<file path="config.mk">
export PLATFORM = ihp-sg13g2
export DESIGN_NAME = xm_mem_arbiter_flat
export DESIGN_NICKNAME = d
export VERILOG_FILES = /design/src/rtl/xm_mem_arbiter_pkg.sv /design/src/rtl/xm_mem_arbiter_if.sv /design/src/rtl/xm_mem_arbiter_byte_lane.sv /design/src/rtl/xm_mem_arbiter.sv /design/src/flat_wrapper.sv
export SDC_FILE = /design/constraint.sdc
export NUM_CORES = 1
export LEC_CHECK = 0
export ABC_CLOCK_PERIOD_IN_PS = 1900
export BUFFER_PORTS_ARGS = -buffer_cell sg13g2_buf_2
export CAP_MARGIN = 20
export CORE_AREA = 24 24 153 156
export CTS_BUF_LIST = sg13g2_buf_4 sg13g2_buf_8
export DETAILED_ROUTE_END_ITERATION = 10
export DIE_AREA = 0 0 177 180
export HOLD_SLACK_MARGIN = 0.1
export PLACE_DENSITY = 0.76
export RECOVER_POWER = 25
export SETUP_SLACK_MARGIN = 0.2
export SLEW_MARGIN = 20
export SYNTH_ARGS = -nofsm -noshare
export SYNTH_HDL_FRONTEND = slang
export SYNTH_HIERARCHICAL = 1
export SYNTH_SLANG_ARGS = --single-unit
</file>
<file path="constraint.sdc">
create_clock -name clk_i -period 1.9 [get_ports clk_i]
set_input_delay 0.285 -clock clk_i [delete_from_list [all_inputs] [get_ports clk_i]]
set_output_delay 0.285 -clock clk_i [all_outputs]
set_load 0.005 [all_outputs]
</file>
<file path="src/rtl/xm_mem_arbiter_pkg.sv">
// Shared types and byte-lane constants for the memory arbiter slice.
package xm_mem_arbiter_pkg;

  typedef enum logic [1:0] {IDLE, ACCESS, DONE, ERR} arb_state_t;
  typedef enum logic {PORT_CPU, PORT_DMA} port_t;

  localparam logic [1:0] BE_LO   = 2'b01;
  localparam logic [1:0] BE_HI   = 2'b10;
  localparam logic [1:0] BE_WORD = 2'b11;

  // Byte ops hit one lane selected by the address LSB; word ops hit both.
  function automatic logic [1:0] lane_be(input logic byte_op, input logic adr0);
    if (!byte_op) return BE_WORD;
    return adr0 ? BE_HI : BE_LO;
  endfunction

endpackage

</file>
<file path="src/rtl/xm_mem_arbiter_if.sv">
// Requester ports (CPU, DMA), shared read data and the single-port memory bus.
interface xm_mem_arbiter_if #(parameter int WORD = 16);

  logic            cpu_req_i;
  logic            cpu_rw_i;
  logic            cpu_byte_i;
  logic [WORD-1:0] cpu_adr_i;
  logic [WORD-1:0] cpu_wdata_i;
  logic            cpu_busy_o;
  logic            cpu_done_o;
  logic            cpu_err_o;

  logic            dma_req_i;
  logic            dma_rw_i;
  logic            dma_byte_i;
  logic [WORD-1:0] dma_adr_i;
  logic [WORD-1:0] dma_wdata_i;
  logic            dma_busy_o;
  logic            dma_done_o;
  logic            dma_err_o;

  logic [WORD-1:0] rdata_o;

  logic            mem_en_o;
  logic            mem_rw_o;
  logic [1:0]      mem_be_o;
  logic [WORD-1:0] mem_adr_o;
  logic [WORD-1:0] mem_wdata_o;
  logic [WORD-1:0] mem_rdata_i;
  logic            mem_ack_i;

  // Arbiter side.
  modport master (
    input  cpu_req_i, cpu_rw_i, cpu_byte_i, cpu_adr_i, cpu_wdata_i,
    output cpu_busy_o, cpu_done_o, cpu_err_o,
    input  dma_req_i, dma_rw_i, dma_byte_i, dma_adr_i, dma_wdata_i,
    output dma_busy_o, dma_done_o, dma_err_o,
    output rdata_o,
    output mem_en_o, mem_rw_o, mem_be_o, mem_adr_o, mem_wdata_o,
    input  mem_rdata_i, mem_ack_i
  );

  // Requesters plus memory side.
  modport slave (
    output cpu_req_i, cpu_rw_i, cpu_byte_i, cpu_adr_i, cpu_wdata_i,
    input  cpu_busy_o, cpu_done_o, cpu_err_o,
    output dma_req_i, dma_rw_i, dma_byte_i, dma_adr_i, dma_wdata_i,
    input  dma_busy_o, dma_done_o, dma_err_o,
    input  rdata_o,
    input  mem_en_o, mem_rw_o, mem_be_o, mem_adr_o, mem_wdata_o,
    output mem_rdata_i, mem_ack_i
  );

endinterface

</file>
<file path="src/rtl/xm_mem_arbiter_byte_lane.sv">
// Byte-lane steering: enables, write replication, read lane extract with zero-extend.
// Latency: combinational.
// Backpressure: none, pure function of the latched request and memory read data.
module xm_byte_lane
  import xm_mem_arbiter_pkg::*;
#(
  parameter int WORD = 16
) (
  input  logic            byte_op,
  input  logic            adr0,
  input  logic [WORD-1:0] wdata,
  input  logic [WORD-1:0] mem_rdata,
  output logic [1:0]      be,
  output logic [WORD-1:0] mem_wdata,
  output logic [WORD-1:0] rdata
);

  logic [7:0] lane;

  assign be        = lane_be(byte_op, adr0);
  assign mem_wdata = byte_op ? WORD'({wdata[7:0], wdata[7:0]}) : wdata;
  assign lane      = adr0 ? mem_rdata[15:8] : mem_rdata[7:0];
  assign rdata     = byte_op ? WORD'(lane) : mem_rdata;

endmodule

</file>
<file path="src/rtl/xm_mem_arbiter.sv">
// Round-robin CPU/DMA arbiter for a single-port memory, one access in flight, with watchdog.
// Latency: req -> ACCESS next cycle -> done/err the cycle after ack; 3 cycles per zero-wait access.
// Backpressure: requests are levels held until done/err; busy tells the requester to keep waiting.
module xm_mem_arbiter
  import xm_mem_arbiter_pkg::*;
#(
  parameter int WORD    = 16,
  parameter int TIMEOUT = 64
) (
  input  logic           clk_i,
  input  logic           srstn_i,
  xm_mem_arbiter_if.master bus
);

  // A zero TIMEOUT still gets a 1-bit timer; it simply wraps and is never compared.
  localparam int TW = (TIMEOUT == 0) ? 1 : $clog2(TIMEOUT + 1);

  typedef struct packed {
    logic            rw;
    logic            byte_op;
    logic [WORD-1:0] adr;
    logic [WORD-1:0] wdata;
  } req_t;

  arb_state_t      state_q, state_d;
  port_t           grant_q, grant_d;
  port_t           last_q,  last_d;
  req_t            req_q,   req_d;
  logic [TW-1:0]   timer_q, timer_d;
  logic [WORD-1:0] rdata_q, rdata_d;

  logic            cpu_sel, dma_sel;
  logic [1:0]      lane_be_w;
  logic [WORD-1:0] lane_wdata, lane_rdata;

  xm_byte_lane #(.WORD(WORD)) u_byte_lane (
    .byte_op   (req_q.byte_op),
    .adr0      (req_q.adr[0]),
    .wdata     (req_q.wdata),
    .mem_rdata (bus.mem_rdata_i),
    .be        (lane_be_w),
    .mem_wdata (lane_wdata),
    .rdata     (lane_rdata)
  );

  // On a tie the port that did not win last time goes first.
  assign cpu_sel = bus.cpu_req_i & (~bus.dma_req_i | (last_q == PORT_DMA));
  assign dma_sel = bus.dma_req_i & ~cpu_sel;

  always_comb begin
    state_d = state_q;
    grant_d = grant_q;
    last_d  = last_q;
    req_d   = req_q;
    timer_d = timer_q;
    rdata_d = rdata_q;
    case (state_q)
      IDLE: begin
        if (cpu_sel || dma_sel) begin
          grant_d = cpu_sel ? PORT_CPU : PORT_DMA;
          last_d  = grant_d;
          if (cpu_sel) begin
            req_d = '{rw: bus.cpu_rw_i, byte_op: bus.cpu_byte_i,
                      adr: bus.cpu_adr_i, wdata: bus.cpu_wdata_i};
          end else begin
            req_d = '{rw: bus.dma_rw_i, byte_op: bus.dma_byte_i,
                      adr: bus.dma_adr_i, wdata: bus.dma_wdata_i};
          end
          // Misaligned word access is rejected without touching memory.
          state_d = (!req_d.byte_op && req_d.adr[0]) ? ERR : ACCESS;
        end
      end
      ACCESS: begin
        timer_d = timer_q + TW'(1);
        if (bus.mem_ack_i) begin
          state_d = DONE;
          if (!req_q.rw) rdata_d = lane_rdata;
        end else if (TIMEOUT != 0 && timer_q == TW'(TIMEOUT - 1)) begin
          state_d = ERR;
        end
      end
      DONE, ERR: begin
        timer_d = '0;
        state_d = IDLE;
      end
      default: state_d = IDLE;
    endcase
  end

  always_ff @(posedge clk_i) begin
    if (!srstn_i) begin
      state_q <= IDLE;
      grant_q <= PORT_CPU;
      last_q  <= PORT_DMA;
      req_q   <= '0;
      timer_q <= '0;
      rdata_q <= '0;
    end else begin
      state_q <= state_d;
      grant_q <= grant_d;
      last_q  <= last_d;
      req_q   <= req_d;
      timer_q <= timer_d;
      rdata_q <= rdata_d;
    end
  end

  assign bus.mem_en_o    = (state_q == ACCESS);
  assign bus.mem_rw_o    = bus.mem_en_o & req_q.rw;
  assign bus.mem_be_o    = bus.mem_en_o ? lane_be_w : 2'b00;
  assign bus.mem_adr_o   = {req_q.adr[WORD-1:1], 1'b0};
  assign bus.mem_wdata_o = lane_wdata;
  assign bus.rdata_o     = rdata_q;

  assign bus.cpu_done_o  = (state_q == DONE) && (grant_q == PORT_CPU);
  assign bus.cpu_err_o   = (state_q == ERR)  && (grant_q == PORT_CPU);
  assign bus.dma_done_o  = (state_q == DONE) && (grant_q == PORT_DMA);
  assign bus.dma_err_o   = (state_q == ERR)  && (grant_q == PORT_DMA);

  assign bus.cpu_busy_o  = bus.cpu_req_i & ~bus.cpu_done_o & ~bus.cpu_err_o;
  assign bus.dma_busy_o  = bus.dma_req_i & ~bus.dma_done_o & ~bus.dma_err_o;

endmodule

</file>
<file path="src/flat_wrapper.sv">
// flat-port wrapper written by rule: the top's interface ports become plain ports
module xm_mem_arbiter_flat import xm_mem_arbiter_pkg::*;
#(
  parameter int WORD    = 16,
  parameter int TIMEOUT = 64
)
  (clk_i, srstn_i, bus_cpu_req_i, bus_cpu_rw_i, bus_cpu_byte_i, bus_cpu_adr_i, bus_cpu_wdata_i, bus_cpu_busy_o, bus_cpu_done_o, bus_cpu_err_o, bus_dma_req_i, bus_dma_rw_i, bus_dma_byte_i, bus_dma_adr_i, bus_dma_wdata_i, bus_dma_busy_o, bus_dma_done_o, bus_dma_err_o, bus_rdata_o, bus_mem_en_o, bus_mem_rw_o, bus_mem_be_o, bus_mem_adr_o, bus_mem_wdata_o, bus_mem_rdata_i, bus_mem_ack_i);
  xm_mem_arbiter_if #(.WORD(WORD)) bus_i ();
  input  logic clk_i;
  input  logic srstn_i;
  input wire logic [$bits(bus_i.cpu_req_i)-1:0] bus_cpu_req_i;
  input wire logic [$bits(bus_i.cpu_rw_i)-1:0] bus_cpu_rw_i;
  input wire logic [$bits(bus_i.cpu_byte_i)-1:0] bus_cpu_byte_i;
  input wire logic [$bits(bus_i.cpu_adr_i)-1:0] bus_cpu_adr_i;
  input wire logic [$bits(bus_i.cpu_wdata_i)-1:0] bus_cpu_wdata_i;
  output wire logic [$bits(bus_i.cpu_busy_o)-1:0] bus_cpu_busy_o;
  output wire logic [$bits(bus_i.cpu_done_o)-1:0] bus_cpu_done_o;
  output wire logic [$bits(bus_i.cpu_err_o)-1:0] bus_cpu_err_o;
  input wire logic [$bits(bus_i.dma_req_i)-1:0] bus_dma_req_i;
  input wire logic [$bits(bus_i.dma_rw_i)-1:0] bus_dma_rw_i;
  input wire logic [$bits(bus_i.dma_byte_i)-1:0] bus_dma_byte_i;
  input wire logic [$bits(bus_i.dma_adr_i)-1:0] bus_dma_adr_i;
  input wire logic [$bits(bus_i.dma_wdata_i)-1:0] bus_dma_wdata_i;
  output wire logic [$bits(bus_i.dma_busy_o)-1:0] bus_dma_busy_o;
  output wire logic [$bits(bus_i.dma_done_o)-1:0] bus_dma_done_o;
  output wire logic [$bits(bus_i.dma_err_o)-1:0] bus_dma_err_o;
  output wire logic [$bits(bus_i.rdata_o)-1:0] bus_rdata_o;
  output wire logic [$bits(bus_i.mem_en_o)-1:0] bus_mem_en_o;
  output wire logic [$bits(bus_i.mem_rw_o)-1:0] bus_mem_rw_o;
  output wire logic [$bits(bus_i.mem_be_o)-1:0] bus_mem_be_o;
  output wire logic [$bits(bus_i.mem_adr_o)-1:0] bus_mem_adr_o;
  output wire logic [$bits(bus_i.mem_wdata_o)-1:0] bus_mem_wdata_o;
  input wire logic [$bits(bus_i.mem_rdata_i)-1:0] bus_mem_rdata_i;
  input wire logic [$bits(bus_i.mem_ack_i)-1:0] bus_mem_ack_i;
  assign bus_i.cpu_req_i = bus_cpu_req_i;
  assign bus_i.cpu_rw_i = bus_cpu_rw_i;
  assign bus_i.cpu_byte_i = bus_cpu_byte_i;
  assign bus_i.cpu_adr_i = bus_cpu_adr_i;
  assign bus_i.cpu_wdata_i = bus_cpu_wdata_i;
  assign bus_cpu_busy_o = bus_i.cpu_busy_o;
  assign bus_cpu_done_o = bus_i.cpu_done_o;
  assign bus_cpu_err_o = bus_i.cpu_err_o;
  assign bus_i.dma_req_i = bus_dma_req_i;
  assign bus_i.dma_rw_i = bus_dma_rw_i;
  assign bus_i.dma_byte_i = bus_dma_byte_i;
  assign bus_i.dma_adr_i = bus_dma_adr_i;
  assign bus_i.dma_wdata_i = bus_dma_wdata_i;
  assign bus_dma_busy_o = bus_i.dma_busy_o;
  assign bus_dma_done_o = bus_i.dma_done_o;
  assign bus_dma_err_o = bus_i.dma_err_o;
  assign bus_rdata_o = bus_i.rdata_o;
  assign bus_mem_en_o = bus_i.mem_en_o;
  assign bus_mem_rw_o = bus_i.mem_rw_o;
  assign bus_mem_be_o = bus_i.mem_be_o;
  assign bus_mem_adr_o = bus_i.mem_adr_o;
  assign bus_mem_wdata_o = bus_i.mem_wdata_o;
  assign bus_i.mem_rdata_i = bus_mem_rdata_i;
  assign bus_i.mem_ack_i = bus_mem_ack_i;
  xm_mem_arbiter #(.WORD(WORD), .TIMEOUT(TIMEOUT)) u_core (.clk_i(clk_i), .srstn_i(srstn_i), .bus(bus_i));
endmodule
</file>
# Word-level counts from Yosys, hierarchy flattened
# Cells that the tools add are included.
[totals] reg_bits=61 elab_cells=61
[classes] add_sub_neg=1 eq_ne=6 mux=16 bitwise_logic=16 reduce_logical=13
[op_table] op="$mux W34" n=3
[op_table] op="$mux W16" n=2
[op_table] op="$mux W2" n=7
[op_table] op="$pmux W7 S2" n=1
[op_table] op="$mux W8" n=1
[op_table] op="$not A1 Y1" n=8
[op_table] op="$add A7 B1 Y7 const B" n=1
[op_table] op="$and A1 B1 Y1" n=7
[op_table] op="$eq A7 B6 Y1 const B" n=1
[op_table] op="$pmux W2 S3" n=1
[op_table] op="$logic_and A1 B1 Y1" n=5
[op_table] op="$eq A2 B2 Y1 const B" n=2
[op_table] op="$reduce_and A2 Y1" n=2
[op_table] op="$ne A3 B3 Y1 const B" n=1
[op_table] op="$reduce_and A3 Y1" n=1
[op_table] op="$eq A2 B1 Y1 const B" n=1
[op_table] op="$logic_not A2 Y1" n=1
[op_table] op="$ne A2 B1 Y1 const B" n=1
[op_table] op="$reduce_bool A2 Y1" n=1
[op_table] op="$reduce_or A2 Y1" n=1
[op_table] op="$logic_not A1 Y1" n=1
[op_table] op="$logic_or A1 B1 Y1" n=1
[op_table] op="$mux W1" n=1
[op_table] op="$or A1 B1 Y1" n=1

# Depth between registers and ports, before layout
# Gate-level depths: netlist (run 1).
[logic_depth] ltp_word=13 ltp_mapped=6 depth_no_buf=4

# Modules after synthesis
# The synthesis (run 1) kept the hierarchy.
[modules_own_cells] mod="xm_mem_arbiter" instances=1 cells_each=358 area_each_um2=5963.9
[modules_own_cells] mod="xm_byte_lane" instances=1 cells_each=37 area_each_um2=524.4

# Least setup slack after synthesis (run 1)
# OpenSTA, ideal clock, no wires.
[synth_timing] path_type="reg2reg" startpoint="reg u_core.state_q[0]" endpoint="reg u_core.rdata_q[0], in the netlist u_core/bus.rdata_o[0]" setup_ns=0.117 arrival_ns=1.046 required_ns=1.783 slack_ns=0.737 stages_incl_launch_ff=7 n_path_buf=2 cell_sequence="dfrbpq_1 buf_16 inv_8 nor4_2 buf_8 mux2_1 and2_1"
[synth_between] elab_chain_cells=2
[synth_lines] element="from (decl)" line="xm_mem_arbiter.sv:25" rtl="arb_state_t state_q, state_d;"
[synth_lines] element="from (signal assigned)" line="xm_mem_arbiter.sv:99" rtl="state_q <= state_d;"
[synth_lines] element="$eq A2 B1 Y1" line="xm_mem_arbiter.sv:57" rtl="case (state_q)"
[synth_lines] element="$reduce_and A3 Y1 (no source line)"
[synth_lines] element="to (signal assigned)" line="xm_mem_arbiter.sv:104" rtl="rdata_q <= rdata_d;"
[synth_lines] element="to (decl)" line="xm_mem_arbiter.sv:30" rtl="logic [WORD-1:0] rdata_q, rdata_d;"
# Every way passes these cells.
# A chain may end at the register's enable or synchronous reset.

# Worst setup path in the final report (run 1)
[layout_timing] startpoint="reg u_core/req_q[32] (netlist bit)" endpoint="out bus_mem_wdata_o[9]"
[layout_between] elab_chain_cells=1
[layout_lines] element="from (decl)" line="xm_mem_arbiter.sv:28" rtl="req_t req_q, req_d;"
[layout_lines] element="from (signal assigned)" line="xm_mem_arbiter.sv:102" rtl="req_q <= req_d;"
[layout_lines] element="$mux W16" line="xm_mem_arbiter_byte_lane.sv:21" rtl="assign mem_wdata = byte_op ? WORD'({wdata[7:0], wdata[7:0]}) : wdata;"
[layout_lines] element="to (decl)" line="flat_wrapper.sv:32" rtl="output wire logic [$bits(bus_i.mem_wdata_o)-1:0] bus_mem_wdata_o;"
# Every way passes these cells.

==> results of run 1 <==
==> per-stage QoR <==
step / instance area [um^2] / cells
finish: 8500 / 616
global route: 8500 / 616
floorplan: 6920 / 455
detailed placement: 8130 / 596
CTS: 8530 / 616
global placement: 8100 / 593
==> power groups by stage <==
stage	clock network, mW	logic (mW)	registers, mW
after global placement	0	0.546	1.96
final	0.998	0.555	1.94
after detailed placement	0	0.565	1.96
after floorplan	0	0.355	1.94
after global routing	1.08	0.612	1.95
after CTS	1.03	0.568	1.95
==> area by class of cell <==
cell class,instances,area [um^2]
clock buffer,17,392
clock inverter,3,16.3
fill,985,8040
inverter,72,405
multi-input combinational,213,2600
sequential,61,2990
tie,62,450
timing repair buffer,188,1640
==> sequential cells by signal, summed over array words and instances (netlist names) <==
signal                cells
u_core/state_q            2
u_core/timer_q            7
u_core/req_q             19
u_core/grant_q            1
u_core/bus.rdata_o       16
u_core/bus.mem_adr_o     15
u_core/last_q             1
==> critical path, cell delays in order, from the launching register on <==
cell and delay, ps:
dfrbpq_1 220, buf_1 270, mux2_1 230, buf_2 90
==> worst paths after layout <==
kind / depth (start not counted) / endpoint
setup reg to reg: 7 / u_core/bus.mem_adr_o[12]
hold / removal: 3 / u_core/bus.mem_adr_o[3]
setup / recovery: 3 / bus_mem_wdata_o[9]
hold reg to reg: 2 / u_core/timer_q[6]
==> metal layers <==
layer	routed length, um	vias to the layer above
Metal5	0	-
Metal4	59	0
Metal3	6810	16
Metal2	8060	1292
Metal1	-	1663
==> synth_stat cells, types with 2 or more instances <==
master,instances,share of area
xnor2_1,4,0.0089
buf_4,2,0.0045
nor3_1,2,0.0028
nor2b_1,8,0.011
and2_1,22,0.031
buf_1,35,0.039
buf_16,2,0.014
dfrbpq_1,61,0.46
nand2_1,5,0.0056
a21oi_1,34,0.048
nor2_1,19,0.021
mux2_1,63,0.18
xor2_1,3,0.0067
nand2b_1,4,0.0056
mux2_2,6,0.018
nand4_1,2,0.0034
buf_8,2,0.0073
buf_2,4,0.0056
o21ai_1,35,0.049
inv_1,71,0.060
==> cells by family (layout without fill, tap and decap cells) <==
family	after synthesis	after routing	synth area share
buffers and inverters	119	280	0.137
AO/OA/AOI/OAI	70	70	0.0987
multiplexers	69	69	0.195
AND/OR/NAND/NOR	67	67	0.0909
flip-flops	61	61	0.461
XOR/XNOR	7	7	0.0157
other	2	62	0.00224
==> what timing repair did <==
item | in CTS | in global routing
setup endpoints to repair | 0 | 5
hold buffers | 0 | 0
resized for setup | 0 | 1
==> results.toml, run 1 <==
[timing]
holdWs_ps = 169
timing.final.crit_share = 0.748
relSlewSlack = 0.838
worst_slew_pin_slew_ps = 407
rsz0062_at_grt = "no"
setup_tns_ps = 0
finClkSkew_ps = 3.04
worst_slack_ps = 478
fmax_ghz = 0.703
setup_viol = 0
hold_violations = 0
drv_fanout = 1
min_period_ps = 1420
slew_viol_final = 0

[floorplan]
ioPinCount = 147
die_height_um = 180
die_w_um = 177
row_count = 34
start_util = 0.392
core_area_um2 = 16500
dieArea_um2 = 31900
n_tap_cell = 0

[detailed_routing]
dr.pass1.iters = 4
drt_iter0_markers = 117
vias = 2971
final_antenna_net_count = 0
drc = 0
vias_per_cell = 4.82
routed_wl_um = 14900
routedWlPerCell_um = 24.2

[logic_synthesis]
netlist_area_um2 = 6490
yosysUniqueCellTypes = 31
syn_area_per_cell_um2 = 16.4
ys.warnings.count = 5
synth-seq-cells = 61
synthFlopType = "dfrbpq_1"
syn-instance-count = 395
ys_seq_area_frac = 0.461

[place]
io_buffers = 145
post-place-ws_ps = 290
hpwl_um = 12700
gp_congestion = 0.587

[cts]
cts_setup_buffers = 0
cts-htree-levels = 4
path_clk_slew_ps = 30
clock-sinks = 61
worstSkewPairLatency_ps = 330
cts_made_buffers = 17
cts_tree = "done"
clock-root-buffer = "buf_4"
clk_path_buf_depth = 2

[grt]
grt_pass1_wl_um = 22200
grtUsagemetal3 = 0.104
use_metal2 = 0.154
use_metal4 = 0
antenna_found_initial = 0
globalRouteTotalUtil = 0.0632
grt_pass1_vias = 3251
overflow = 0
grt_busiest_layer = "Metal2"
grt_max_degree = 17

[setup_path]
startpoint = "u_core/req_q[32]"
worstSetupPathType = "reg2out"
end_kind = "primary output"
r2r_slack_ps = 500
crit_arrival_ps = 1140
timing.rr.start = "u_core/state_q[0]"
cp_max_fo = 8
start_kind = "register"
worst_ep_required_time_ps = 1620

[power]
power.net_switching_mw = 0.668
fin_total_pwr_mw = 3.50
p_seq_frac = 0.556
comb_power_share = 0.159
p_int_mw = 2.83
p_sw_frac = 0.191
p_leak_nw = 549
powerDensity_nw_per_um2 = 412
peakVddDrop_v = 0.00534
p_clk_frac = 0.286

[final_layout]
mostFrequentLayoutCells = "buf_2, inv_1, mux2_1, buf_1"
nets = 704
final_common_cell = "buf_2"
areaGrowthSynthToFinish_pct = 30.9
drive_gt1_frac = 0.248
n_antenna_cell = 0
utilization = 0.514

[hold_path]
worstHoldPathType = "in2reg"
min_from = "srstn_i"

[outcome]
failed_checks = "fanout limit"
outcome = "complete, but fails checks"

[flow_run]
max_cap_viol_count = 0
Note: power is estimated with default switching activity, not from simulation.
==> inputs of run 2 (changes only) <==
ABC_CLOCK_PERIOD_IN_PS = 1200   (was 1900)
PLACE_DENSITY = 0.79   (was 0.76)
clock period = 1.2 ns   (was 1.9 ns; I/O delays follow)
==> run 2 against run 1 <==
- the flow still finishes with violations (fanout limit)
- highest routed layer unchanged
- global-route usage is 0.72 points higher
- first-iteration DRC count is 5.1% lower
- combinational power is 130% higher
- largest cell class is now non-clock buffers
- register-to-register slack worse by 410 ps
==> results.toml, run 2 (synthesized netlist as in run 1, its figures left out) <==
[outcome]
outcome = "complete, but fails checks"
failed_checks = "fanout limit"

[floorplan]
core_area_um2 = 16500
die_w_um = 177
die_height_um = 180
ioPinCount = 147
row_count = 34
n_tap_cell = 0
dieArea_um2 = 31900
start_util = 0.392

[timing]
worst_slack_ps = 94.1
drv_fanout = 1
holdWs_ps = 113
rsz0062_at_grt = "yes"
min_period_ps = 1110
hold_violations = 0
timing.final.crit_share = 0.922
finClkSkew_ps = 4.39
setup_viol = 0
fmax_ghz = 0.904
worst_slew_pin_slew_ps = 204
slew_viol_final = 0
relSlewSlack = 0.919
setup_tns_ps = 0

[detailed_routing]
drt_iter0_markers = 111
dr.pass1.iters = 4
routed_wl_um = 17000
final_antenna_net_count = 0
vias = 3341
vias_per_cell = 4.84
drc = 0
routedWlPerCell_um = 24.7

[final_layout]
mostFrequentLayoutCells = "buf_2, inv_1, mux2_1, tiehi, dfrbpq_1"
n_antenna_cell = 0
final_common_cell = "buf_2"
drive_gt1_frac = 0.289
areaGrowthSynthToFinish_pct = 54.5
nets = 767
largest_register_ff_count = 19
fin_area_um2 = 10000
largest_register = "u_core/req_q"

[setup_path]
crit_arrival_ps = 1310
worst_ep_required_time_ps = 1410
max_stage_delay_ps = 210
reg2reg_to = "u_core/req_q[10]"
start_kind = "register"
cp_slowest_cell = "dfrbpq_2"
end_kind = "register"
cp_max_fo = 8
worstSetupPathType = "reg2reg"
timing.rr.start = "u_core/state_q[0]"
crit_chain = "buf_1 > buf_8 > nor3_2 > buf_8 > buf_16 > buf_16 > o21ai_1 > a21oi_1"
reg2reg_depth = 8
r2r_slack_ps = 90

[cts]
clock-sinks = 61
clock-root-buffer = "buf_4"
clk_path_buf_depth = 2
cts_tree = "done"
cts-htree-levels = 4
path_clk_slew_ps = 30
cts_made_buffers = 17
worstSkewPairLatency_ps = 340

[place]
gp_congestion = 0.596
placed_area_um2 = 8140
post-place-ws_ps = 7.97
hpwl_um = 12600
io_buffers = 145

[flow_run]
max_cap_viol_count = 0

[hold_path]
worstHoldEndpoint = "u_core/bus.mem_adr_o[5]"
min_from = "bus_dma_adr_i[5]"
min_path_cells = 4
worstHoldPathType = "in2reg"

[power]
peakVddDrop_v = 0.0113
powerDensity_nw_per_um2 = 600
p_leak_nw = 493

[grt]
antenna_found_initial = 0
grt_pass1_vias = 3508
overflow = 0
grt_pass1_wl_um = 24600
grt_max_degree = 17
globalRouteTotalUtil = 0.0705
==> run 2: changes by cell type in the layout (fill, tap and decap cells not counted), sizes merged <==
cell and change:
buf +22, inv +12, dlygate4sd3 +41
==> run 2: timing repair <==
action                                 4_1_cts  5_1_grt
pin swaps                                    8       10
gates cloned                                 0        0
endpoints found under the hold margin       24        8
setup buffers                               17       12
setup endpoints to repair                   63       69
resized for setup                           26       42
hold buffers                                32        9
==> run 2: critical path: cells and delay by family, from the launching register on <==
family,cells,cell delay [ps]
compound gates,2,160
buf+inv,5,500
flops,1,210
simple gates,1,110
==> run 2: how the worst max path moves through the flow <==
stage	startpoint	end	slack (ps)
finish	u_core/state_q[0]	u_core/req_q[10]	90
global route	u_core/req_q[32]	bus_mem_wdata_o[9]	30
CTS	u_core/req_q[32]	bus_mem_wdata_o[9]	70
detailed placement	bus_dma_req_i	u_core/bus.mem_adr_o[8]	8
global placement	bus_dma_req_i	u_core/bus.mem_adr_o[7]	90
floorplan	u_core/state_q[0]	u_core/bus.rdata_o[0]	90
==> run 2: cell type report <==
class / count / area [um^2]
clock buffer: 17 / 392
clock inverter: 15 / 81.6
fill: 846 / 6510
inverter: 72 / 405
multi-input combinational: 213 / 2650
sequential: 61 / 3000
tie: 62 / 450
timing repair buffer: 251 / 3060
==> run 2: power breakdown <==
group          internal [mW]  switching (mW)
sequential              3.00          0.0873
combinational          0.799           0.471
clock                   1.04           0.618
==> run 2: metrics by stage <==
stage	instances	util	total power, mW
after floorplan	455	-	3.64
after global placement	588	0.492	3.97
after detailed placement	589	0.492	4.00
after CTS	670	0.570	5.82
after global routing	691	0.606	6.26
final	691	0.606	6.01
==> run 2: per-layer routing <==
layer   wire length [um]  part of all wire  up-vias  GRT usage
Metal1                 -                 -     1807          -
Metal2              9770              0.57     1489      0.182
Metal3              7040              0.41       45      0.107
Metal4               229             0.013        0          0
Metal5                 0                 0        -          0
